<file path="src/rtl/rand_chk_pkg.sv">
// rand_chk_pkg: shared xorshift32 constants, generator seed and checker state encoding.
// Used by the rand generator and the rand_chk checker so both agree on the polynomial.
package rand_chk_pkg;

    localparam int DATA_W  = 32;
    localparam int XS_SH_A = 13;
    localparam int XS_SH_B = 17;
    localparam int XS_SH_C = 5;

    localparam logic [DATA_W-1:0] RAND_SEED = 32'hCDA9D4AF;

    typedef enum logic [1:0] {
        HUNT   = 2'd0,
        VERIFY = 2'd1,
        LOCKED = 2'd2
    } state_e;

endpackage

</file>
<file path="src/rtl/rand_chk_xorshift_step.sv">
// rand_chk_xorshift_step: combinational xorshift32 next-word function.
// Single definition of the shift polynomial shared by generator and checker.
module rand_chk_xorshift_step
    import rand_chk_pkg::*;
(
    input  logic [DATA_W-1:0] x_i,
    output logic [DATA_W-1:0] x_o
);

    logic [DATA_W-1:0] s1;
    logic [DATA_W-1:0] s2;

    always_comb begin
        s1  = x_i ^ (x_i << XS_SH_A);
        s2  = s1 ^ (s1 >> XS_SH_B);
        x_o = s2 ^ (s2 << XS_SH_C);
    end

endmodule

</file>
<file path="config.mk">
export PLATFORM = ihp-sg13g2
export DESIGN_NAME = rand_chk_xorshift_step
export DESIGN_NICKNAME = d
export VERILOG_FILES = /design/src/rtl/rand_chk_pkg.sv /design/src/rtl/rand_chk_xorshift_step.sv
export SDC_FILE = /design/constraint.sdc
export NUM_CORES = 1
export LEC_CHECK = 0
export ABC_AREA = 0
export BUFFER_PORTS_ARGS = -buffer_cell sg13g2_buf_1
export CELL_PAD_IN_SITES_DETAIL_PLACEMENT = 2
export CELL_PAD_IN_SITES_GLOBAL_PLACEMENT = 2
export CORE_UTILIZATION = 21
export DETAILED_ROUTE_END_ITERATION = 8
export PLACE_DENSITY = 0.9
export SETUP_SLACK_MARGIN = 0.1
export SLEW_MARGIN = 20
export SYNTH_ARGS = -nofsm -noshare
export SYNTH_HDL_FRONTEND = slang
export SYNTH_SLANG_ARGS = --single-unit
</file>
<file path="constraint.sdc">
create_clock -name vclk -period 1.5
set_input_delay 0.225 -clock vclk [all_inputs]
set_output_delay 0.225 -clock vclk [all_outputs]
set_load 0.02 [all_outputs]
</file>
# ---- After elaboration in Yosys (flattened, before gate mapping)
# Cells that the tools add are included.
dict set report classes {
  bitwise 3
}
# op count
set op_table {}
lappend op_table {{32-bit bitwise XOR} 2}
lappend op_table {{32-bit by 15-bit bitwise XOR with 32-bit output} 1}
dict set report totals {
  input_bits 32
  out_inout_bits 32
  ff_bits 0
}

# ---- Logic depth before layout (Yosys ltp)
# Gate-level depths: netlist of run 1.
dict set report logic_depth {
  depth_word 3
  mapped_depth 3
  mapped_depth_nobuf 3
}

# ---- Worst setup path before layout of run 1
# OpenSTA, ideal clock, no wires.
dict set report synth_path {
  kind {input port to output port}
  from {input x_i[7]}
  to {output x_o[8]}
  t_arrival_ns 0.911
  cell_stages 3
  path_buffers 0
  slack_ns 0.364
  cell_sequence {xor2_1 xor2_1 xor2_1}
}
dict set report synth_between {
  elab_chain_cells 3
}
# item line_no
set synth_rtl {}
lappend synth_rtl {{from (decl)} rand_chk_xorshift_step.sv:6} ;# input logic [DATA_W-1:0] x_i,
lappend synth_rtl {{32-bit bitwise XOR} rand_chk_xorshift_step.sv:14} ;# s1 = x_i ^ (x_i << XS_SH_A);
lappend synth_rtl {{32-bit by 15-bit bitwise XOR with 32-bit output} rand_chk_xorshift_step.sv:15} ;# s2 = s1 ^ (s1 >> XS_SH_B);
lappend synth_rtl {{32-bit bitwise XOR} rand_chk_xorshift_step.sv:16} ;# x_o = s2 ^ (s2 << XS_SH_C);
lappend synth_rtl {{to (decl)} rand_chk_xorshift_step.sv:7} ;# output logic [DATA_W-1:0] x_o
# No other way between the ends.

# ---- Worst setup path after layout of run 1
dict set report layout_path {
  from {input x_i[17]}
  to {output x_o[5]}
}
# Same word-level chain as after synthesis.

==> impl_metrics.json, run 1 <==
{
  "grt_pass1_wl_um": 5410,
  "slew_headroom_pct": 91.0,
  "criticalPathCategory": "primary input to output pin",
  "track_usage_pct": 4.82,
  "remaining_drc_errors": 0,
  "status": "complete, no violations",
  "synth_fp_nets": 96,
  "design.seq.count": 0,
  "setup_viol": 0,
  "cp_data_required_time_ps": 1270,
  "die_y_um": 102,
  "synth_area_um2": 929,
  "antenna_cells": 0,
  "synth.distinct_cells": 2,
  "fin_tns_setup_ps": 0,
  "slew_violations": 0,
  "gp_congestion": 0.539,
  "final_nets": 165,
  "power_leakage_nw": 178,
  "p_sw_mw": 0.282,
  "ctsResizeCount": 0,
  "nFillCells": 325,
  "n_clock_buffer": 0,
  "start_util_pct": 21.8,
  "max_cap_violations": 0,
  "yosysTopAreaCell": "xnor2_1",
  "synth-seq-area-share_pct": 0,
  "drv_fanout": 0,
  "ant_nets": 0,
  "wl_um": 3650,
  "io_buffer_count": 64,
  "wl_per_cell_um": 27.8,
  "die_x_um": 102,
  "fmax_ghz": 0.833,
  "fin_crit_sh_pct": 80.0,
  "finalCriticalPeriod_ps": 1200,
  "intPower_mw": 0.170,
  "cts_setup_buffers": 0,
  "metal3_length_um": 1390,
  "tightest_slew_ps": 227,
  "grt_pass1_vias": 697,
  "hpwl_um": 3580,
  "switching_share_pct": 62.3,
  "comb_power_mw": 0.453,
  "nWellTaps": 0,
  "syn_to_final_growth_pct": 52.3,
  "syn_inst": 64,
  "grt_max_degree": 4,
  "drtIter0Drc": 6,
  "end_kind": "output pin",
  "power_frac_seq_pct": 0,
  "io_pins": 64,
  "start_kind": "primary input",
  "dr.pass1.iters": 3,
  "rsz0062_at_grt": "no",
  "num_vias": 574,
  "top_power_group": "combinational cells",
  "yosys-top-cells-area": "xnor2_1 (73%), xor2_1 (27%)",
  "die-area_mm2": 0.0103,
  "critPathArrivalTime_ps": 970,
  "postCtsHoldBufs": 0,
  "regArea_um2": 0,
  "powerDensity_mw_per_mm2": 320,
  "wl_metal4_um": 0,
  "drive_above_1_share_pct": 0,
  "comb_power_share_pct": 100.0,
  "wl_metal2_um": 2260,
  "globalRouteOverflowTotal": 0,
  "ys_warn_count": 0,
  "via_per_inst": 4.38,
  "whs_ps": 736,
  "critPathMaxFanout": 3,
  "p_seq_mw": 0,
  "ir_drop_uv": 1660,
  "syn_avg_cell_area_um2": 14.5,
  "rows": 17,
  "antenna_found_initial": 0,
  "hp-class": "primary input to output pin",
  "final_hold_viol_count": 0,
  "synth_top_area_share_pct": 73.4,
  "fp.coreArea_mm2": 0.00426
}
routing by layer:
metal	part of all wire (%)	vias up	GRT usage [%]
Metal5	0	-	0
Metal3	38	0	6.37
Metal2	62	244	14.0
Metal4	0	0	0
Metal1	-	330	-
cells in the mapped netlist:
master,number
xnor2_1,47
xor2_1,17
layout make-up:
type	instances	area [µm²]	share of cell area [%]
multi-input combinational	64	929	65.6
timing repair buffer	67	486	34.4
through the flow:
| step | setup WS, ps | instances | power, mW | cell area (µm²) | util (%) |
|---|---|---|---|---|---|
| 4_1_cts | 275 | 131 | 0.466 | 1420 | 33.2 |
| 3_5_place_dp | 281 | 131 | 0.464 | 1420 | 33.2 |
| 6_report | 300 | 131 | 0.453 | 1420 | 33.2 |
| 3_3_place_gp | 323 | 131 | 0.448 | 1420 | 33.2 |
| 5_1_grt | 196 | 131 | 0.494 | 1420 | 33.2 |
| 2_1_floorplan | 364 | 64 | 0.288 | 929 | - |
critical path, stage by stage:
cell,delay (ps)
buf_1,80
xnor2_1,220
xnor2_1,170
xnor2_1,120
buf_1,150
power groups by stage:
stage	sequential, mW	combinational [mW]	clock [mW]
after floorplan	0	0.288	0
after global placement	0	0.448	0
after detailed placement	0	0.464	0
after CTS	0	0.466	0
after global routing	0	0.494	0
cells in the final DEF (no fill, tap or decap):
cell type / n
buf_1: 67
xnor2_1: 47
xor2_1: 17
worst paths after layout:
path  startpoint  endpoint  slack [ps]  cells past startpoint
max      x_i[17]    x_o[5]         300                      5
min      x_i[11]   x_o[16]         740                      3
kinds of logic (layout without fill, tap and decap cells):
| kind of cell | Yosys count | in the layout | synth area share [%] |
|---|---|---|---|
| xor gates and xnor gates | 64 | 64 | 100 |
| buffers and inverters | 0 | 67 | 0 |
(Power assumes the default switching activity.)
==> inputs of run 2 (changes only) <==
- ABC_AREA: 0 -> 1
- CORE_UTILIZATION: 21 -> 23
- PLACE_DENSITY: 0.9 -> 0.84
- clock period: 1.5 -> 1.2 ns (I/O delays scaled with it)
==> run 2 against run 1 <==
Largest power group unchanged. Worst hold slack got worse by 78 ps. Sequential cell count unchanged. Via count increased by 93%. Critical path depth up 1. Design area is 60% higher. Power rose by 42%. Utilization rose by 1.7 points. Final cell count increased by 93%.
==> impl_metrics.json, run 2 <==
{
  "hpwl_um": 4660,
  "grt_pass1_wl_um": 7820,
  "power_frac_seq_pct": 0,
  "drive_above_1_share_pct": 7.11,
  "die_x_um": 117,
  "drtIter0Drc": 36,
  "slew_violations": 0,
  "synth_compound_area_share_pct": 0,
  "yosys-top-cells-area": "xnor2_1 (40%), nand2_1 (33%), xor2_1 (13%)",
  "slew_headroom_pct": 92.1,
  "synth_fp_nets": 191,
  "regArea_um2": 0,
  "drv_fanout": 0,
  "start_util_pct": 23.9,
  "dr.pass1.iters": 3,
  "ys_top_cells_by_count": "nand2_1 (71), xnor2_1 (43), inv_1 (21), xor2_1 (14), nand3_1 (6)",
  "final.setup.worst_slack_ps": 110,
  "final_cell_mix": "buf_1 (76), nand2_1 (71), xnor2_1 (43)",
  "p_seq_mw": 0,
  "tightest_slew_ps": 197,
  "placed_cells": 232,
  "design.seq.count": 0,
  "comb_power_share_pct": 100.0,
  "hp-class": "primary input to output pin",
  "status": "complete, no violations",
  "antenna_cells": 0,
  "rows": 21,
  "io_buffer_count": 64,
  "powerDensity_mw_per_mm2": 285,
  "yosysMostFrequentCell": "nand2_1",
  "remaining_drc_errors": 0,
  "nWellTaps": 0,
  "syn_inst": 159,
  "wl_um": 5430,
  "start_kind": "primary input",
  "ys_warn_count": 0,
  "grt_max_degree": 5,
  "num_vias": 1106,
  "layoutNonFillerInstCount": 253,
  "finalCriticalPeriod_ps": 1090,
  "final_common_cell": "buf_1",
  "io_pins": 64,
  "ir_drop_uv": 3120,
  "final_nets": 287,
  "yosysTopAreaCell": "xnor2_1",
  "dpl-instance-area_mm2": 0.00208,
  "die-area_mm2": 0.0137,
  "grt_pass1_vias": 1221,
  "fmax_ghz": 0.917,
  "nFillCells": 534,
  "setup_viol": 0,
  "switching_share_pct": 60.2,
  "antenna_found_initial": 0,
  "die_y_um": 117,
  "final_cell_area_mm2": 0.00226,
  "power_leakage_nw": 258,
  "synth_top_area_share_pct": 40.3,
  "synth.distinct_cells": 6,
  "ant_nets": 0,
  "fin_tns_setup_ps": 0,
  "intPower_mw": 0.256,
  "via_per_inst": 4.37,
  "muxShareOfSynthArea_pct": 0,
  "n_clock_buffer": 0,
  "synth_area_mm2": 0.00155,
  "final_hold_viol_count": 0,
  "max_cap_violations": 0,
  "pre_cts_ws_ps": 62.9,
  "yosys.area_share.simple_pct": 39.2,
  "finalPower_mw": 0.645,
  "critPathArrivalTime_ps": 910,
  "gp_congestion": 0.489,
  "top_power_group": "combinational cells",
  "comb_power_mw": 0.645,
  "track_usage_pct": 4.86,
  "syn_avg_cell_area_um2": 9.73,
  "synth-seq-area-share_pct": 0,
  "cp_data_required_time_ps": 1020,
  "wl_per_cell_um": 21.5,
  "synthXorXnorAreaFrac_pct": 53.5,
  "fin_crit_sh_pct": 90.8,
  "rsz0062_at_grt": "yes",
  "synth_comb_area_leader": "XOR/XNOR gates",
  "syn_to_final_growth_pct": 46.2,
  "globalRouteOverflowTotal": 0,
  "p_sw_mw": 0.388,
  "criticalPathCategory": "primary input to output pin",
  "fp.coreArea_mm2": 0.00648,
  "end_kind": "output pin",
  "critPathMaxFanout": 4
}
## run 2: cell count changes after synthesis, sizes merged
| cell | change |
|---|---|
| inv | +21 |
| xor2 | -3 |
| nand3 | +6 |
| nand2 | +71 |
| nand2b | +4 |
| xnor2 | -4 |
## run 2: power by group through the flow
stage	clock [mW]	combinational (mW)	sequential, mW
after floorplan	0	0.377	0
after global placement	0	0.592	0
after detailed placement	0	0.605	0
after CTS	0	0.614	0
after global routing	0	0.720	0
## run 2: worst max-delay path, cell delays in order
cell and delay [ps]:
buf_1 100, xnor2_1 200, buf_1 120, buf_1 80, xor2_1 100, buf_1 140
## run 2: cell families (layout without fill, tap and decap cells)
logic type,Yosys count,after routing
simple gates,81,81
xor+xnor,57,57
buf+inv,21,115
## run 2: final timing paths
kind	endpoint	from	cells after the start	slack [ps]
hold / removal	x_o[3]	x_i[3]	3	660
setup / recovery	x_o[29]	x_i[11]	6	110
## run 2: per-stage QoR
| stage | hold WS [ps] | utilization [%] |
|---|---|---|
| 2_1_floorplan | 492 | - |
| 3_3_place_gp | 661 | 32.1 |
| 3_5_place_dp | 666 | 32.1 |
| 4_1_cts | 669 | 32.7 |
| 5_1_grt | 691 | 34.9 |
| 6_report | 659 | 34.9 |
## run 2: layout make-up
type	instances	area [µm²]	area share [%]
Timing Repair Buffer	94	715	31.6
Multi-Input combinational cell	138	1430	63.4
Inverter	21	114	5.05
## run 2: repair_timing
action / CTS / global route
pin swaps: 3 / 18
setup buffers: 5 / 16
setup endpoints to repair: 5 / 19
hold endpoints to repair: 0 / 0
resized for setup: 0 / 13
hold buffers: 0 / 0
## run 2: layer usage
| metal | routed length, µm | track usage, % |
|---|---|---|
| Metal5 | 0 | 0 |
| Metal2 | 3430 | 13.2 |
| Metal4 | 0 | 0 |
| Metal3 | 2000 | 7.02 |
==> inputs of run 3 (changes only) <==
- GPL_TIMING_DRIVEN: default -> 0
==> run 3 against run 2 <==
Non-clock buffer count decreased by 5. Final cell count decreased by 2.0%. Sequential share of layout area unchanged. Critical path depth unchanged. Die area unchanged. Clock-buffer cell count unchanged. Worst setup slack improved by 56 ps. Routed wire length decreased by 2.9%. Via count increased by 1.3%. Worst hold slack got worse by 2.7 ps. Highest routed layer is now Metal4.
==> impl_metrics.json, run 3 (synthesis gave the netlist of run 2 again) <==
{
  "status": "complete, no violations",
  "cp_data_required_time_ps": 1020,
  "grt_max_degree": 6,
  "final_common_cell": "buf_1",
  "antenna_cells": 0,
  "slew_headroom_pct": 91.4,
  "wl_um": 5270,
  "whs_ps": 656,
  "powerDensity_mw_per_mm2": 285,
  "start_util_pct": 23.9,
  "holdPathStages": 3,
  "end_kind": "output pin",
  "drtIter0Drc": 45,
  "dr.pass1.iters": 4,
  "via_per_inst": 4.52,
  "fin_crit_sh_pct": 86.2,
  "top_power_group": "combinational cells",
  "criticalPathCategory": "primary input to output pin",
  "p_seq_mw": 0,
  "tightest_slew_ps": 216,
  "ant_nets": 0,
  "n_clock_buffer": 0,
  "wl_per_cell_um": 21.3,
  "whs_endpoint": "x_o[4]",
  "track_usage_pct": 5.07,
  "crit_family": "XOR/XNOR gates",
  "ir_drop_uv": 2420,
  "drive_above_1_share_pct": 6.85,
  "post-route-util_pct": 34.3,
  "slowest_stage": "xnor2_1",
  "syn_to_final_growth_pct": 43.7,
  "regArea_um2": 0,
  "power_frac_seq_pct": 0,
  "start_kind": "primary input",
  "fmax_ghz": 0.967,
  "rsz0062_at_grt": "yes",
  "p_sw_mw": 0.385,
  "rows": 21,
  "nWellTaps": 0,
  "switching_share_pct": 60.7,
  "cp_num_buf_inv": 2,
  "globalRouteOverflowTotal": 0,
  "final_cell_area_mm2": 0.00222,
  "final.setup.worst_slack_ps": 166,
  "final_hold_viol_count": 0,
  "placed_cells": 223,
  "max_cap_violations": 0,
  "fin_tns_setup_ps": 0,
  "final_nets": 282,
  "io_pins": 64,
  "critPathMaxFanout": 4,
  "slew_violations": 0,
  "num_vias": 1120,
  "critPathArrivalTime_ps": 850,
  "io_buffer_count": 64,
  "power_leakage_nw": 262,
  "intPower_mw": 0.249,
  "crit_chain": "buf_1 -> xnor2_1 -> xnor2_1 -> nand2_1 -> nand2_1 -> buf_1",
  "die-area_mm2": 0.0137,
  "multi_input_area_mm2": 0.00143,
  "comb_power_mw": 0.634,
  "pre_cts_ws_ps": 20.4,
  "critPathMaxStageDelay_ps": 200,
  "grt_pass1_vias": 1222,
  "hpwl_um": 4580,
  "finalCriticalPeriod_ps": 1030,
  "remaining_drc_errors": 0,
  "comb_power_share_pct": 100.0,
  "design.seq.count": 0,
  "die_y_um": 117,
  "hp-start": "x_i[4]",
  "hp-class": "primary input to output pin",
  "dpl-instance-area_mm2": 0.00201,
  "setup_viol": 0,
  "final_cell_mix": "buf_1 (72), nand2_1 (71), xnor2_1 (43)",
  "antenna_found_initial": 0,
  "gp_congestion": 0.495,
  "nFillCells": 530,
  "die_x_um": 117,
  "layoutNonFillerInstCount": 248,
  "finalPower_mw": 0.634,
  "fp.coreArea_mm2": 0.00648,
  "grt_pass1_wl_um": 8070,
  "drv_fanout": 0
}
-- run 3: power groups by stage --
stage	registers [mW]	clock network [mW]	logic, mW
after global routing	0	0	0.706
after CTS	0	0	0.619
after detailed placement	0	0	0.595
after global placement	0	0	0.579
after floorplan	0	0	0.377
-- run 3: timing repair --
action / CTS / global route
hold endpoints to repair: 0 / 0
hold buffers: 0 / 0
gates resized for setup: 0 / 9
setup endpoints to repair: 10 / 16
cloned: 0 / 0
pin swaps: 8 / 17
setup buffers: 15 / 10
-- run 3: worst max-delay path by stage --
stage	startpoint	endpoint	cells past startpoint
3_5_place_dp	x_i[6]	x_o[7]	6
3_3_place_gp	x_i[13]	x_o[14]	6
2_1_floorplan	x_i[18]	x_o[6]	4
5_1_grt	x_i[7]	x_o[8]	6
6_report	x_i[7]	x_o[8]	6
4_1_cts	x_i[11]	x_o[7]	6
-- run 3: final cells by class --
type,count,share of cell area (%)
inverters,21,5.14
repair buffers,89,30.4
multi-input cells,138,64.4
-- run 3: per-layer routing --
metal | track usage (%) | wire length (µm)
Metal2 | 14.5 | 3270
Metal3 | 6.81 | 1960
Metal4 | 0 | 50
Metal5 | 0 | 0
